--- src/rtl/cache_pkg.sv ---
// Shared types and width helpers for the cache miss sequencer.
package cache_pkg;

  typedef enum logic [2:0] {
    ST_IDLE      = 3'd0,
    ST_LOOKUP    = 3'd1,
    ST_ACCESS    = 3'd2,
    ST_RESPOND   = 3'd3,
    ST_WRITEBACK = 3'd4,
    ST_FETCH     = 3'd5,
    ST_REFILL    = 3'd6
  } state_t;

  typedef enum logic {
    OP_READ  = 1'b0,
    OP_WRITE = 1'b1
  } op_t;

  function automatic int offset_w(input int block_size);
    return $clog2(block_size);
  endfunction

  // A direct-mapped cache still needs a one-bit way field.
  function automatic int way_w(input int num_ways);
    return (num_ways > 1) ? $clog2(num_ways) : 1;
  endfunction

endpackage

--- src/rtl/mem_wait_timer.sv ---
// Saturating wait counter for memory handshakes; flags timeout at all-ones.
module mem_wait_timer #(
  parameter int COUNTER_WIDTH = 8
) (
  input  logic clk,
  input  logic rst_n,
  input  logic i_clear,
  input  logic i_enable,
  output logic o_timeout
);

  localparam logic [COUNTER_WIDTH-1:0] CNT_MAX  = {COUNTER_WIDTH{1'b1}};
  localparam logic [COUNTER_WIDTH-1:0] CNT_ONE  = {{(COUNTER_WIDTH-1){1'b0}}, 1'b1};
  localparam logic [COUNTER_WIDTH-1:0] CNT_ZERO = {COUNTER_WIDTH{1'b0}};

  logic [COUNTER_WIDTH-1:0] r_count;

  // Clear wins over counting; the count holds once it reaches the maximum.
  always_ff @(posedge clk or negedge rst_n) begin
    if (!rst_n) begin
      r_count <= CNT_ZERO;
    end else if (i_clear) begin
      r_count <= CNT_ZERO;
    end else if (i_enable && (r_count != CNT_MAX)) begin
      r_count <= r_count + CNT_ONE;
    end else begin
      r_count <= r_count;
    end
  end

  assign o_timeout = (r_count == CNT_MAX);

endmodule

--- src/rtl/cache_miss_sequencer.sv ---
// Cache control FSM: lookup, hit access, dirty write-back, block fetch and refill.
// Outputs are registered from the next-state decode so each lines up with its state.
module cache_miss_sequencer
  import cache_pkg::*;
#(
  parameter  int NUM_WAYS      = 4,
  parameter  int BLOCK_SIZE    = 32,
  parameter  int ADDRESS_WIDTH = 32,
  parameter  int COUNTER_WIDTH = 8,
  localparam int WAY_W         = way_w(NUM_WAYS),
  localparam int OFFSET_W      = offset_w(BLOCK_SIZE)
) (
  input  logic                     clk,
  input  logic                     rst_n,
  input  logic                     cpuRequest,
  input  logic                     cpuRead,
  input  logic                     cpuWrite,
  input  logic [ADDRESS_WIDTH-1:0] cpuRequestAddress,
  output logic                     cpuReady,
  output logic                     cpuDone,
  output logic                     cpuError,
  output logic                     lookupEn,
  input  logic                     lookupHit,
  input  logic [WAY_W-1:0]         lookupWay,
  input  logic [WAY_W-1:0]         victimWay,
  input  logic                     victimDirty,
  input  logic [ADDRESS_WIDTH-1:0] victimAddress,
  output logic [WAY_W-1:0]         wayIndex,
  output logic                     dataReadEn,
  output logic                     dataWriteEn,
  output logic                     lineDirtySet,
  output logic                     fillEn,
  output logic                     memFetchReq,
  output logic [ADDRESS_WIDTH-1:0] fetchAddress,
  input  logic                     memFetchAck,
  output logic                     memWriteBackReq,
  output logic [ADDRESS_WIDTH-1:0] writeBackAddress,
  input  logic                     memWriteBackAck
);

  localparam logic [ADDRESS_WIDTH-1:0] OFFSET_MASK =
    {{(ADDRESS_WIDTH-OFFSET_W){1'b0}}, {OFFSET_W{1'b1}}};
  localparam logic [ADDRESS_WIDTH-1:0] ADDR_ZERO = {ADDRESS_WIDTH{1'b0}};
  localparam logic [WAY_W-1:0]         WAY_ZERO  = {WAY_W{1'b0}};

  state_t                   r_state;
  state_t                   w_state_next;
  op_t                      r_op;
  op_t                      w_op_next;
  logic [ADDRESS_WIDTH-1:0] r_addr;
  logic [ADDRESS_WIDTH-1:0] w_addr_next;
  logic [ADDRESS_WIDTH-1:0] r_wb_addr;
  logic [ADDRESS_WIDTH-1:0] w_wb_addr_next;
  logic [WAY_W-1:0]         r_way;
  logic [WAY_W-1:0]         w_way_next;
  logic                     w_error_next;
  logic                     w_timer_clear;
  logic                     w_timer_enable;
  logic                     w_timeout;
  logic                     w_access_read;
  logic                     w_access_write;

  // Next-state and latch update logic.
  always_comb begin
    w_state_next   = r_state;
    w_op_next      = r_op;
    w_addr_next    = r_addr;
    w_wb_addr_next = r_wb_addr;
    w_way_next     = r_way;
    w_error_next   = 1'b0;
    case (r_state)
      ST_IDLE: begin
        if (cpuRequest && (cpuRead ^ cpuWrite)) begin
          w_state_next = ST_LOOKUP;
          w_op_next    = cpuWrite ? OP_WRITE : OP_READ;
          w_addr_next  = cpuRequestAddress;
        end else if (cpuRequest) begin
          w_error_next = 1'b1;
        end else begin
          w_state_next = ST_IDLE;
        end
      end
      ST_LOOKUP: begin
        if (lookupHit) begin
          w_way_next   = lookupWay;
          w_state_next = ST_ACCESS;
        end else begin
          w_way_next     = victimWay;
          w_wb_addr_next = victimAddress;
          w_state_next   = victimDirty ? ST_WRITEBACK : ST_FETCH;
        end
      end
      ST_ACCESS:  w_state_next = ST_RESPOND;
      ST_RESPOND: w_state_next = ST_IDLE;
      ST_WRITEBACK: begin
        if (memWriteBackAck) begin
          w_state_next = ST_FETCH;
        end else if (w_timeout) begin
          w_state_next = ST_IDLE;
          w_error_next = 1'b1;
        end else begin
          w_state_next = ST_WRITEBACK;
        end
      end
      ST_FETCH: begin
        // An ack arriving in the timeout cycle still completes the fetch.
        if (memFetchAck) begin
          w_state_next = ST_REFILL;
        end else if (w_timeout) begin
          w_state_next = ST_IDLE;
          w_error_next = 1'b1;
        end else begin
          w_state_next = ST_FETCH;
        end
      end
      ST_REFILL:  w_state_next = ST_ACCESS;
      default:    w_state_next = ST_IDLE;
    endcase
  end

  assign w_timer_clear  = (w_state_next != r_state) &&
                          ((w_state_next == ST_WRITEBACK) || (w_state_next == ST_FETCH));
  assign w_timer_enable = ((r_state == ST_WRITEBACK) && !memWriteBackAck) ||
                          ((r_state == ST_FETCH) && !memFetchAck);
  assign w_access_read  = (w_state_next == ST_ACCESS) && (w_op_next == OP_READ);
  assign w_access_write = (w_state_next == ST_ACCESS) && (w_op_next == OP_WRITE);

  mem_wait_timer #(
    .COUNTER_WIDTH (COUNTER_WIDTH)
  ) u_wait_timer (
    .clk       (clk),
    .rst_n     (rst_n),
    .i_clear   (w_timer_clear),
    .i_enable  (w_timer_enable),
    .o_timeout (w_timeout)
  );

  // State and request latches.
  always_ff @(posedge clk or negedge rst_n) begin
    if (!rst_n) begin
      r_state   <= ST_IDLE;
      r_op      <= OP_READ;
      r_addr    <= ADDR_ZERO;
      r_wb_addr <= ADDR_ZERO;
      r_way     <= WAY_ZERO;
    end else begin
      r_state   <= w_state_next;
      r_op      <= w_op_next;
      r_addr    <= w_addr_next;
      r_wb_addr <= w_wb_addr_next;
      r_way     <= w_way_next;
    end
  end

  // Registered output decode; reset drops memory requests immediately.
  always_ff @(posedge clk or negedge rst_n) begin
    if (!rst_n) begin
      cpuReady         <= 1'b1;
      cpuDone          <= 1'b0;
      cpuError         <= 1'b0;
      lookupEn         <= 1'b0;
      wayIndex         <= WAY_ZERO;
      dataReadEn       <= 1'b0;
      dataWriteEn      <= 1'b0;
      lineDirtySet     <= 1'b0;
      fillEn           <= 1'b0;
      memFetchReq      <= 1'b0;
      fetchAddress     <= ADDR_ZERO;
      memWriteBackReq  <= 1'b0;
      writeBackAddress <= ADDR_ZERO;
    end else begin
      cpuReady         <= (w_state_next == ST_IDLE);
      cpuDone          <= (w_state_next == ST_RESPOND);
      cpuError         <= w_error_next;
      lookupEn         <= (w_state_next == ST_LOOKUP);
      wayIndex         <= ((w_state_next == ST_ACCESS) || (w_state_next == ST_REFILL)) ?
                          w_way_next : WAY_ZERO;
      dataReadEn       <= w_access_read;
      dataWriteEn      <= w_access_write;
      lineDirtySet     <= w_access_write;
      fillEn           <= (w_state_next == ST_REFILL);
      memFetchReq      <= (w_state_next == ST_FETCH);
      fetchAddress     <= (w_state_next == ST_FETCH) ? (w_addr_next & ~OFFSET_MASK) : ADDR_ZERO;
      memWriteBackReq  <= (w_state_next == ST_WRITEBACK);
      writeBackAddress <= w_wb_addr_next;
    end
  end

endmodule

--- config.mk ---
export PLATFORM = asap7
export DESIGN_NAME = cache_miss_sequencer
export DESIGN_NICKNAME = d
export VERILOG_FILES = /design/src/rtl/cache_pkg.sv /design/src/rtl/mem_wait_timer.sv /design/src/rtl/cache_miss_sequencer.sv
export SDC_FILE = /design/constraint.sdc
export NUM_CORES = 1
export LEC_CHECK = 0
export ABC_AREA = 1
export BUFFER_PORTS_ARGS = -buffer_cell BUFx2_ASAP7_75t_R
export CORE_AREA = 1.5 1.5 13.1 13.3
export CORNER = BC
export DETAILED_ROUTE_END_ITERATION = 10
export DIE_AREA = 0 0 14.6 14.8
export GPL_TIMING_DRIVEN = 0
export PLACE_DENSITY = 0.87
export SYNTH_ARGS = -nofsm -noshare
export SYNTH_HDL_FRONTEND = slang
export SYNTH_HIERARCHICAL = 1
export SYNTH_MINIMUM_KEEP_SIZE = 0
export SYNTH_SLANG_ARGS = --single-unit
--- constraint.sdc ---
# times in ps, capacitances in fF
create_clock -name clk -period 740 [get_ports clk]
set_clock_uncertainty 10 [all_clocks]
set_input_delay 37 -clock clk [delete_from_list [all_inputs] [get_ports clk]]
set_output_delay 37 -clock clk [all_outputs]
set_load 2 [all_outputs]
# Word-level counts from Yosys, hierarchy flattened
# Index checks and enable logic that the tools add are counted.
# totals
ram_bits	0
input_bits	77
latchBits	0
output_inout_bits	76
mem_count	0
wordCells	79
mem_bits_ro	0
register_bits	121
# classes
n_reduce_logical	17
addsub	1
bitwise	3
div_mod_pow	0
n_mul	0
mux	26
n_shift	0
magnitude_cmp	0
n_eq_ne	14
# ops
cell	count
$mux 32	3
$mux 3	7
$eq 3x3->1 const B	6
$pmux 3 s6	1
$mux 8	2
$eq 3x2->1 const B	3
$mux 1	9
$add 8x1->8 const B	1
$eq 8x8->1 const B	1
$ne 8x8->1 const B	1
$logic_and 1x1->1	7
$eq 3x1->1 const B	2
$logic_not 3->1	2
$mux 2	3
$reduce_and 2->1	2
$logic_or 1x1->1	3
$ne 3x3->1	1
$pmux 1 s3	1
$logic_not 1->1	2
$not 1->1	2
$reduce_bool 2->1	1
$xor 1x1->1	1

# Depth between registers and ports, before layout
# Gate-level depths: netlist of the first run.
# logic_depth
word_depth	8
ltp_mapped	14
depth_no_buf	11

# Cells and area by module
# The synthesis of the first run kept the hierarchy.
# by_module_without_submodules
mod	seq_area_each_um2	cells_per_inst	instances	area_per_inst_um2
cache_miss_sequencer	39.045	444	1	68.730
mem_wait_timer	3.033	71	1	9.244

# Worst setup path before layout of the first run
# Ideal clock, no wire load.
# synth_timing
kind	register to register
startpoint	reg u_wait_timer.r_count[1]
endpoint	reg u_wait_timer.r_count[3]
t_arrival_ps	290.0
path_slack_ps	425.0
path_stages_with_launch	14
setup_time_ps	15.0
required_time_ps	715.0
synth_period_minus_slack_ps	315.0
path_buffers	2
cell_sequence	DFFASRHQNx1 > NOR2x2 > NAND2x2 > NOR2x1 > NAND2x1 > NAND2x1 > NAND3x2 > NAND2x2 > BUFx4f > AOI21x1 > BUFx2 > INVx1 > AND3x1 > NOR2x1
# synth_via
elab_chain_len	8
word_cells_on_any_way	17
cone_classes	add/sub: 1; eq/ne: 5; mux: 7; reduce/logical: 4
# synth_rtl
item	line_no	source
from (decl)	mem_wait_timer.sv:16	logic [COUNTER_WIDTH-1:0] r_count;
from (signal assigned)	mem_wait_timer.sv:25	r_count <= r_count + CNT_ONE;
from (signal assigned)	mem_wait_timer.sv:27	r_count <= r_count;
$eq 8x8->1 *	mem_wait_timer.sv:31	assign o_timeout = (r_count == CNT_MAX);
via w_timeout	cache_miss_sequencer.sv:59	logic w_timeout;
$mux 3, on equally long branches	cache_miss_sequencer.sv:109, cache_miss_sequencer.sv:98	
$mux 3, on equally long branches	cache_miss_sequencer.sv:107, cache_miss_sequencer.sv:96	
$pmux 3 s6 *	cache_miss_sequencer.sv:71	case (r_state)
via w_state_next[2]	cache_miss_sequencer.sv:47	state_t w_state_next;
$eq 3x3->1	cache_miss_sequencer.sv:122	((w_state_next == ST_WRITEBACK) || (w_state_next == ST_FETCH));
$logic_or 1x1->1	cache_miss_sequencer.sv:122	
$logic_and 1x1->1 *	cache_miss_sequencer.sv:121	assign w_timer_clear = (w_state_next != r_state) &&
via w_timer_clear	cache_miss_sequencer.sv:57	logic w_timer_clear;
$mux 8 / $reduce_bool 2->1 (equally long branches)	-	
# Mark *: on every way through the listed nets, which the timed path passes. The rest lies on a longest branch. The select of a mux whose other input is x is not followed.
# A chain may end at the register's enable or synchronous reset.

# Worst setup path after layout of the first run
# layout_timing
startpoint	reg u_wait_timer.r_count[4]
endpoint	reg u_wait_timer.r_count[3]
# The elaborated chain is that of the path after synthesis.

==> results.ini, run 1 <==
[sta]
period_minus_slack_ps = 344
drv_slew = 0
setup_slack_ps = 396
hold_viol = 0
fin_tns_setup_ps = 0
setup_viol = 0
rsz0062_at_grt = no
relSlewSlack_pct = 77.6
min_period_over_period_pct = 46.5
clock.fmax_mhz = 2900
worst_pin_slew_ps = 71.7

[global_route]
grt_start_max_net_pins = 40
overflow = 0
grt.total_usage_pct = 9.48
grt_first_pass_wirelength_um = 2630
grt_pass1_vias = 5388

[hold_path]
hold_start = victimWay[0]
hold_depth = 4
hold_path_end = wayIndex[0]
min_path_type = input port to register

[die]
placement_rows = 43
die_w_um = 14.6
die_y_um = 14.8
start_util_pct = 58.1
io_pins = 153
core-area_um2 = 134
dieArea_um2 = 216

[logic_synthesis]
synth_warnings = 33
synthAdderAreaFrac_pct = 0
synth.most_common_cell = INVx1
synth_seq_cells = 111
synthTopCellsByArea = DFFASRHQNx1 54%, NOR3x1 6.8%, INVx1 6.5%
synth-simple-area-share_pct = 23.8
syn_area_per_cell_um2 = 0.151
syn_inst = 515
synth_top_area_share_pct = 54.0
synth_cell_types = 32
synth_compound_area_share_pct = 11.0
yosys.area_share.xor_xnor_pct = 0.617
synth_common_cells = 116 x INVx1, 111 x DFFASRHQNx1, 55 x NAND2x1, 53 x NOR2x1
synth_area_leader_cell = DFFASRHQNx1
synthArstFlopShare_pct = 100
synthFlopType = DFFASRHQNx1
netlist_area_um2 = 78.0
synth_comb_area_leader = simple AND/OR/NAND/NOR gates
ys_seq_area_share_pct = 54.0

[detailed_routing]
vias_per_cell = 5.80
drc_errors = 0
avgRoutedWirePerCell_um = 1.75
wl_um = 1700
drt_iter0_drc = 197
top_layer = M5
drt_first_pass_iters = 4
wl_m3_um = 819
via_count = 5623
ant_nets = 0
wl_m4_um = 217
drt-m2-wl_um = 575

[placement]
dp.cells = 859
dp_hpwl_um = 1240
dp_slack_ps = 400
portBuffers = 142
gp_congestion = 0.540

[pwr]
cellPowerDensity_nw_per_um2 = 9860
vdd_drop_max_mv = 4.06
p_leak_nw = 47.3

[worst_setup_path]
r2r_slack_ps = 396
crit_type = register to register
max_stage_delay_ps = 56
critPathCaptureType = register
r2r-start = u_wait_timer/r_count[4]
r2r_end = u_wait_timer/r_count[3]
crit_fanout = 10
cp-start-kind = register
r2r_cells = 13
cp_data_arrival_time_ps = 371
critPathSlowestCell = DFFASRHQNx1
crit_chain = NOR2x1 > NAND2x1 > NOR2x1 > NAND2x1 > NAND2x1 > NAND3x2 > NAND2x2 > BUFx4f > AOI21x1 > BUFx2 > INVx1 > AND3x1 > NOR2x1
critPathRequiredTime_ps = 767

[clock_tree]
cts_buffers = 9
clk_latency_ps = 51
cts_root_buffer = BUFx4
clock-sinks = 111
cts.reportedPaths.clkPinSlew_ps = 24
ctsResizeCount = 0
tritoncts = built
cts_buffer_depth = 2
htreeDepth = 3

[finish]
n_fill_cell = 539
num_antenna_cells = 0
regArea_um2 = 42.1
multi_input_area_um2 = 27.6
fin_nets = 955
layout-drive-gt1-share_pct = 38.3
stdcell_count = 969
syn_to_final_growth_pct = 36.1

[run]
cap_violations = 0

[run_status]
status = finished, final reports clean

## per-layer routing
| layer | vias to the layer above | GRT usage (%) |
|---|---|---|
| M7 | - | 0 |
| M1 | 2135 | - |
| M4 | 66 | 3.56 |
| M5 | 0 | 3.54 |
| M3 | 440 | 19.3 |
| M6 | 0 | 0 |
| M2 | 2982 | 20.2 |
## kinds of logic after synthesis
logic type                count (synthesis)
xor gates and xnor gates                  3
other                                     3
DFF                                     111
buffers and inverters                   149
and+or+nand+nor                         166
AOI/OAI and AO/OA                        83
## timing repair
| item | 4_1_cts | 5_1_grt |
|---|---|---|
| setup buffers | 0 | 0 |
| endpoints found under the hold margin | 64 | 13 |
| hold buffers | 81 | 13 |
## placed cells by master, fill, tap and decap left out, drive strengths merged
cell type  instances
NAND2             60
OR2                1
TIELO              5
CKINVDC            2
NOR2              59
AOI22              2
DFFASRHQN        111
INV              122
NOR3              34
TIEHI            111
AND2               3
OA21              27
OAI21             11
AOI21              7
NAND3              6
AO21              33
AND3               3
XOR2               3
BUF              280
AO32               1
OA31               2
## where the power goes
part           internal (W)  leakage [nW]  switching (W)
sequential         0.000324          12.2      0.0000516
combinational      0.000224          33.4       0.000304
clock             0.0000639          1.74      0.0000776
## area by class of cell
| class | count | share of cell area [%] |
|---|---|---|
| Buffer | 28 | 2.57 |
| Clock buffer | 13 | 1.64 |
| Clock inverter | 3 | 0.728 |
| Inverter | 121 | 5.13 |
| Multi-Input combinational cell | 252 | 26.0 |
| Sequential cell | 111 | 39.7 |
| Tap cell | 86 | 2.36 |
| Tie cell | 116 | 4.78 |
| Timing Repair Buffer | 239 | 17.1 |
## sequential cells by signal, indices dropped and copies added (netlist names)
register	count
writeBackAddress	32
fetchAddress	27
r_addr	27
u_wait_timer/r_count	8
r_state	3
r_way	2
wayIndex	2
cpuDone	1
cpuError	1
cpuReady	1
dataReadEn	1
fillEn	1
lineDirtySet	1
lookupEn	1
memFetchReq	1
memWriteBackReq	1
r_op	1
## critical path: cells and delay by family (launching register included)
kind | cells | cell delay, ps
and+or+nand+nor | 9 | 166
buffers and inverters | 3 | 79
DFF | 1 | 56
AOI/OAI and AO/OA | 1 | 12
## metrics by stage
| step | instance area [um^2] | hold slack, ps | utilization, % | power [W] |
|---|---|---|---|---|
| floorplan | 82.9 | 1.21 | - | 0.000780 |
| global placement | 95.8 | 30.4 | 71.4 | 0.000879 |
| detailed placement | 96.7 | 31.3 | 72.1 | 0.000891 |
| CTS | 105 | 0.124 | 78.4 | 0.00104 |
| global route | 106 | 0.447 | 79.1 | 0.00108 |
| finish | 106 | 2.26 | 79.1 | 0.00105 |
## worst max path at each step
stage,slack (ps),from,cells past startpoint,end
floorplan,425,u_wait_timer/r_count[1],13,u_wait_timer/r_count[3]
global placement,404,u_wait_timer/r_count[4],13,u_wait_timer/r_count[3]
detailed placement,400,u_wait_timer/r_count[1],13,u_wait_timer/r_count[3]
CTS,396,u_wait_timer/r_count[4],13,u_wait_timer/r_count[3]
global route,385,u_wait_timer/r_count[4],13,u_wait_timer/r_count[3]
finish,396,u_wait_timer/r_count[4],13,u_wait_timer/r_count[3]
Power figures use the tool's default switching activity.
==> inputs of run 2 (changes only) <==
--- a/config.mk
+++ b/config.mk
@@ -7,12 +7,12 @@
 export LEC_CHECK = 0
 export ABC_AREA = 1
 export BUFFER_PORTS_ARGS = -buffer_cell BUFx2_ASAP7_75t_R
-export CORE_AREA = 1.5 1.5 13.1 13.3
+export CORE_AREA = 1.5 1.5 13.7 13.9
 export CORNER = BC
 export DETAILED_ROUTE_END_ITERATION = 10
-export DIE_AREA = 0 0 14.6 14.8
+export DIE_AREA = 0 0 15.2 15.4
 export GPL_TIMING_DRIVEN = 0
-export PLACE_DENSITY = 0.87
+export PLACE_DENSITY = 0.8
 export SYNTH_ARGS = -nofsm -noshare
 export SYNTH_HDL_FRONTEND = slang
 export SYNTH_HIERARCHICAL = 1
==> constraint.sdc (replaced) <==
# times in ps, capacitances in fF
create_clock -name clk -period 347 [get_ports clk]
set_clock_uncertainty 10 [all_clocks]
set_input_delay 17.35 -clock clk [delete_from_list [all_inputs] [get_ports clk]]
set_output_delay 17.35 -clock clk [all_outputs]
set_load 2 [all_outputs]
==> run 2 against run 1 <==
Compared with the run above:
- via count rose by 8.7%
- sequential power increased by 110%
- combinational power up 140%
- largest power group unchanged
- wire length is 13% higher
==> results.ini, run 2 (synthesis results as in run 1) <==
[run_status]
status = finished, final reports clean

[finish]
regArea_um2 = 42.1  ; unchanged
final_cell_mix = 340 x BUFx2, 115 x INVx1, 111 x DFFASRHQNx1, 111 x TIEHIx1, 55 x NAND2x1
regMostFlops = writeBackAddress
largest_reg_flops = 32  ; unchanged
num_antenna_cells = 0  ; unchanged
layout-drive-gt1-share_pct = 43.8  ; +5.5 points
multi_input_area_um2 = 27.6  ; unchanged
reg.largest.list = writeBackAddress (32), fetchAddress (27), r_addr (27)
stdcell_count = 1058  ; +9.2%
fin_area_um2 = 112  ; +5.5%
n_fill_cell = 593  ; +10%
layout_commonest_cell = BUFx2
syn_to_final_growth_pct = 43.5
fin_nets = 1040  ; +8.9%

[detailed_routing]
via_count = 6115  ; +8.7%
drt_first_pass_iters = 4  ; unchanged
drt_iter0_drc = 153  ; -22%
avgRoutedWirePerCell_um = 1.81  ; +3.3%
vias_per_cell = 5.78  ; -0.40%
wl_um = 1910  ; +13%
drc_errors = 0  ; unchanged
ant_nets = 0  ; unchanged

[pwr]
vdd_drop_max_mv = 5.51  ; +36%
cellPowerDensity_nw_per_um2 = 20900  ; +110%
p_leak_nw = 51.1  ; +7.9%

[sta]
period_minus_slack_ps = 331  ; -13.1 ps
rsz0062_at_grt = no
setup_viol = 0  ; unchanged
min_period_over_period_pct = 95.5  ; +49 points
hold_ws_ps = 2.69  ; +0.423 ps
hold_viol = 0  ; unchanged
worst_pin_slew_ps = 84.1  ; +12.3 ps
drv_slew = 0  ; unchanged
clock.fmax_mhz = 3020  ; +3.9%
relSlewSlack_pct = 73.7  ; -3.9 points
fin_tns_setup_ps = 0  ; unchanged

[die]
io_pins = 153  ; unchanged
placement_rows = 45  ; +4.7%
dieArea_um2 = 234  ; +8.3%
die_w_um = 15.2  ; +4.1%
die_y_um = 15.4  ; +4.1%
start_util_pct = 52.8  ; -5.3 points
core-area_um2 = 148  ; +10%

[worst_setup_path]
crit_type = register to register
critPathCaptureType = register
crit_fanout = 10  ; unchanged
critPathRequiredTime_ps = 376  ; -391 ps
cp-start-kind = register
cp_data_arrival_time_ps = 360  ; -11 ps

[placement]
placed_cell_area_um2 = 96.9  ; +0.12%
gp_congestion = 0.549  ; +1.7%
portBuffers = 142  ; unchanged
dp.cells = 863  ; +0.47%
dp_hpwl_um = 1200  ; -3.1%

[clock_tree]
tritoncts = built
cts_buffer_depth = 2  ; unchanged
htreeDepth = 3  ; unchanged
clock-sinks = 111  ; unchanged
cts.reportedPaths.clkPinSlew_ps = 23  ; about the same
cts_root_buffer = BUFx4
clk_latency_ps = 50  ; about the same
postCtsSetupBuffers = 0  ; unchanged
cts_buffers = 9  ; unchanged

[global_route]
grt_start_max_net_pins = 42  ; +5.0%
grt_pass1_vias = 6074  ; +13%
grt_first_pass_wirelength_um = 3020  ; +15%
overflow = 0  ; unchanged
grt.total_usage_pct = 10.0  ; +0.56 points

[run]
cap_violations = 0  ; unchanged

[hold_path]
min_path_type = input port to register

==> run 2: cell types whose count changed in the layout (fill, tap and decap cells not counted) <==
| cell | change |
|---|---|
| INVx1 | -1 |
| CKINVDCx6p67 | -1 |
| CKINVDCx5p33 | -1 |
| INVx3 | +2 |
| INVx2 | +1 |
| BUFx2 | +85 |
==> run 2: through the flow <==
step | worst slack, ps | power [W] | util, %
finish | 15.6 | 0.00234 | 75.8
global route | 3.07 | 0.00241 | 75.8
CTS | 6.67 | 0.00231 | 75.7
detailed placement | 8.57 | 0.00190 | 65.6
global placement | 11.6 | 0.00188 | 65.0
floorplan | 32.0 | 0.00166 | -
==> run 2: final timing paths <==
| kind | start | endpoint | slack [ps] | cells past startpoint |
|---|---|---|---|---|
| worst max-delay path | u_wait_timer/r_count[1] | u_wait_timer/r_count[3] | 16 | 13 |
| worst min-delay path | memFetchAck | fillEn | 3 | 5 |
| worst max register to register | u_wait_timer/r_count[1] | u_wait_timer/r_count[3] | 16 | 13 |
| worst min register to register | r_op | r_op | 30 | 1 |
| max in group asynchronous | rst_n | fetchAddress[23] | 236 | 8 |
| min in group asynchronous | rst_n | writeBackAddress[24] | 8 | 6 |
==> run 2: critical path: stages (launching register included) <==
cell and delay [ps]:
DFFASRHQNx1 60, NOR2x2 24, NAND2x2 20, NOR2x1 22, NAND2x1 16, NAND2x1 13
NAND3x2 25, NAND2x2 13, BUFx4f 25, AOI21x1 12, BUFx2 26, INVx2 20
AND3x1 17, NOR2x1 8
==> run 2: timing repair <==
item | in CTS | in global routing
hold buffers | 177 | 2
gates resized for setup | 0 | 1
endpoints found under the setup margin | 0 | 3
endpoints found under the hold margin | 188 | 1
==> run 2: power breakdown <==
group | switching (W) | internal, W
clock network | 0.000159 | 0.000133
logic | 0.000687 | 0.000561
registers | 0.000112 | 0.000691
total | 0.000958 | 0.00138
==> run 2: routing by layer <==
layer / routed length, um / GRT usage (%)
M7: 0 / 0
M6: 0 / 0
M5: 126 / 4.34
M4: 195 / 2.72
M3: 1030 / 22.3
M2: 564 / 19.4
==> run 2: final cells by class <==
cell class	instances	share of cell area, %
repair buffers	324	21.8
clock buffers	13	1.55
inverters	121	4.87
tie cells	116	4.53
multi-input cells	252	24.7
flip-flops and latches	111	37.6
plain buffers	28	2.44
well taps	90	2.35
clock inverters	3	0.221
==> inputs of run 3 (changes only) <==
==> constraint.sdc (replaced) <==
# times in ps, capacitances in fF
create_clock -name clk -period 347 [get_ports clk]
set_clock_uncertainty 10 [all_clocks]
set_input_delay 69.4 -clock clk [delete_from_list [all_inputs] [get_ports clk]]
set_output_delay 69.4 -clock clk [all_outputs]
set_load 2 [all_outputs]
==> run 3 against run 2 <==
Compared with the run above:
- critical path depth unchanged
- clock-buffer cell count did not move
- cell count is 17% lower
- non-clock buffer count fell by 178
- clock power is 1% lower
- largest cell class unchanged
==> results.ini, run 3 (synthesis results as in run 1) <==
[finish]
reg.largest.list = writeBackAddress (32), fetchAddress (27), r_addr (27)
fin_area_um2 = 98.9  ; -12%
fin_nets = 862  ; -17%
largest_reg_flops = 32  ; unchanged
final_cell_mix = 162 x BUFx2, 115 x INVx1, 111 x DFFASRHQNx1, 111 x TIEHIx1, 55 x NAND2x1
syn_to_final_growth_pct = 26.9
layout_commonest_cell = BUFx2
layout-drive-gt1-share_pct = 31.1  ; -13 points
num_antenna_cells = 0  ; unchanged
regMostFlops = writeBackAddress

[worst_setup_path]
r2r_cells = 13  ; unchanged
crit_chain = NOR2x2 > NAND2x2 > NOR2x1 > NAND2x1 > NAND2x1 > NAND3x2 > NAND2x2 > BUFx4f > AOI21x1 > BUFx2 > INVx2 > AND3x1 > NOR2x1
critPathCaptureType = register
crit_fanout = 10  ; unchanged
crit_type = register to register
r2r_slack_ps = 17  ; about the same
critPathTopFamily = simple AND/OR/NAND/NOR gates
path_buf_inv = 3  ; unchanged
critPathRequiredTime_ps = 376  ; about the same
r2r-start = u_wait_timer/r_count[1]
r2r_end = u_wait_timer/r_count[3]
cp_data_arrival_time_ps = 359  ; about the same
max_stage_delay_ps = 60  ; about the same
cp-start-kind = register
critPathSlowestCell = DFFASRHQNx1

[run_status]
status = finished, final reports clean

[die]
die_y_um = 15.4  ; unchanged
core-area_um2 = 148  ; unchanged
die_w_um = 15.2  ; unchanged
io_pins = 153  ; unchanged
start_util_pct = 52.8  ; unchanged
dieArea_um2 = 234  ; unchanged
placement_rows = 45  ; unchanged

[pwr]
vdd_drop_max_mv = 6.01  ; +9.0%
p_leak_nw = 43.2  ; -15%
cellPowerDensity_nw_per_um2 = 21900  ; +4.8%
fin_total_pwr_w = 0.00217  ; -7.4%

[detailed_routing]
vias_per_cell = 5.73  ; -0.79%
ant_nets = 0  ; unchanged
drt-m2-wl_um = 499  ; -12%
wl_um = 1490  ; -22%
avgRoutedWirePerCell_um = 1.69  ; -6.7%
wl_m4_um = 143  ; -27%
drt_iter0_drc = 86  ; -44%
drc_errors = 0  ; unchanged
wl_m3_um = 709  ; -31%
drt_first_pass_iters = 4  ; unchanged
via_count = 5046  ; -17%

[global_route]
grt_first_pass_wirelength_um = 2410  ; -20%
grt_pass1_vias = 4958  ; -18%
grt.total_usage_pct = 7.93  ; -2.1 points
grt_start_max_net_pins = 42  ; unchanged
overflow = 0  ; unchanged

[clock_tree]
htreeDepth = 3  ; unchanged
cts_root_buffer = BUFx4
cts_buffers = 9  ; unchanged
cts_buffer_depth = 2  ; unchanged
clk_latency_ps = 50  ; about the same
postCtsSetupBuffers = 0  ; unchanged
cts.reportedPaths.clkPinSlew_ps = 23  ; about the same
tritoncts = built
clock-sinks = 111  ; unchanged

[sta]
setup_viol = 0  ; unchanged
worst_pin_slew_ps = 76.4  ; -7.62 ps
min_period_over_period_pct = 95.2  ; -0.32 points
fin_tns_setup_ps = 0  ; unchanged
rsz0062_at_grt = no
drv_slew = 0  ; unchanged
clock.fmax_mhz = 3030  ; +0.33%
period_minus_slack_ps = 330  ; -1.10 ps
hold_viol = 0  ; unchanged
relSlewSlack_pct = 76.1  ; +2.4 points

[placement]
dp_hpwl_um = 1200  ; unchanged
portBuffers = 142  ; unchanged
gp_congestion = 0.549  ; unchanged
placed_cell_area_um2 = 96.9  ; unchanged

[hold_path]
min_path_type = input port to asynchronous set/reset pin

[run]
cap_violations = 0  ; unchanged

==> run 3: changes by cell type in the layout (fill, tap and decap cells not counted), sizes merged <==
cell / change
BUF: -178
==> run 3: area by class of cell <==
type,count,area [um^2]
flip-flops and latches,111,42.1
repair buffers,146,11.4
multi-input cells,252,27.6
inverters,121,5.45
clock buffers,13,1.74
fillers,752,48.7
tie cells,116,5.07
plain buffers,28,2.73
well taps,90,2.62
clock inverters,3,0.248
==> run 3: repair_timing <==
action	in CTS	in global routing
hold buffers	0	1
endpoints found under the hold margin	0	2
resized for setup	0	1
setup endpoints to repair	0	3
==> run 3: power by group <==
part / switching [W] / internal (W) / leakage, nW
sequential: 0.000105 / 0.000691 / 12.2
combinational: 0.000630 / 0.000456 / 29.4
clock: 0.000155 / 0.000133 / 1.63
total: 0.000890 / 0.00128 / 43.2
==> run 3: how the worst max path moves through the flow <==
stage | startpoint | endpoint | slack, ps | depth (start not counted)
2_1_floorplan | u_wait_timer/r_count[1] | u_wait_timer/r_count[3] | 32 | 13
3_3_place_gp | u_wait_timer/r_count[1] | u_wait_timer/r_count[3] | 12 | 13
3_5_place_dp | u_wait_timer/r_count[1] | u_wait_timer/r_count[3] | 9 | 13
4_1_cts | u_wait_timer/r_count[1] | u_wait_timer/r_count[3] | 7 | 13
5_1_grt | u_wait_timer/r_count[1] | u_wait_timer/r_count[3] | 3 | 13
6_report | u_wait_timer/r_count[1] | u_wait_timer/r_count[3] | 17 | 13
==> run 3: layer usage <==
metal | global-route usage (%) | share of wire, %
M7 | 0 | 0
M2 | 16.5 | 34
M6 | 0 | 0
M4 | 2.57 | 9.6
M3 | 15.5 | 48
M5 | 4.51 | 8.9
==> run 3: through the flow <==
stage / setup slack, ps / hold WS (ps) / util, % / instances
floorplan: 32.0 / 28.4 / - / 628
global placement: 11.6 / 29.6 / 65.0 / 860
detailed placement: 8.57 / 30.0 / 65.6 / 863
CTS: 6.67 / 0.114 / 67.0 / 879
global route: 3.50 / 9.07 / 67.0 / 880
finish: 16.7 / 12.8 / 67.0 / 880
==> run 3: worst register-to-register path, stage delays in order, from the launching register on <==
cell and delay (ps):
DFFASRHQNx1 60, NOR2x2 24, NAND2x2 21, NOR2x1 22, NAND2x1 16, NAND2x1 13, NAND3x2 26, NAND2x2 14
BUFx4f 25, AOI21x1 13, BUFx2 26, INVx2 23, AND3x1 17, NOR2x1 8
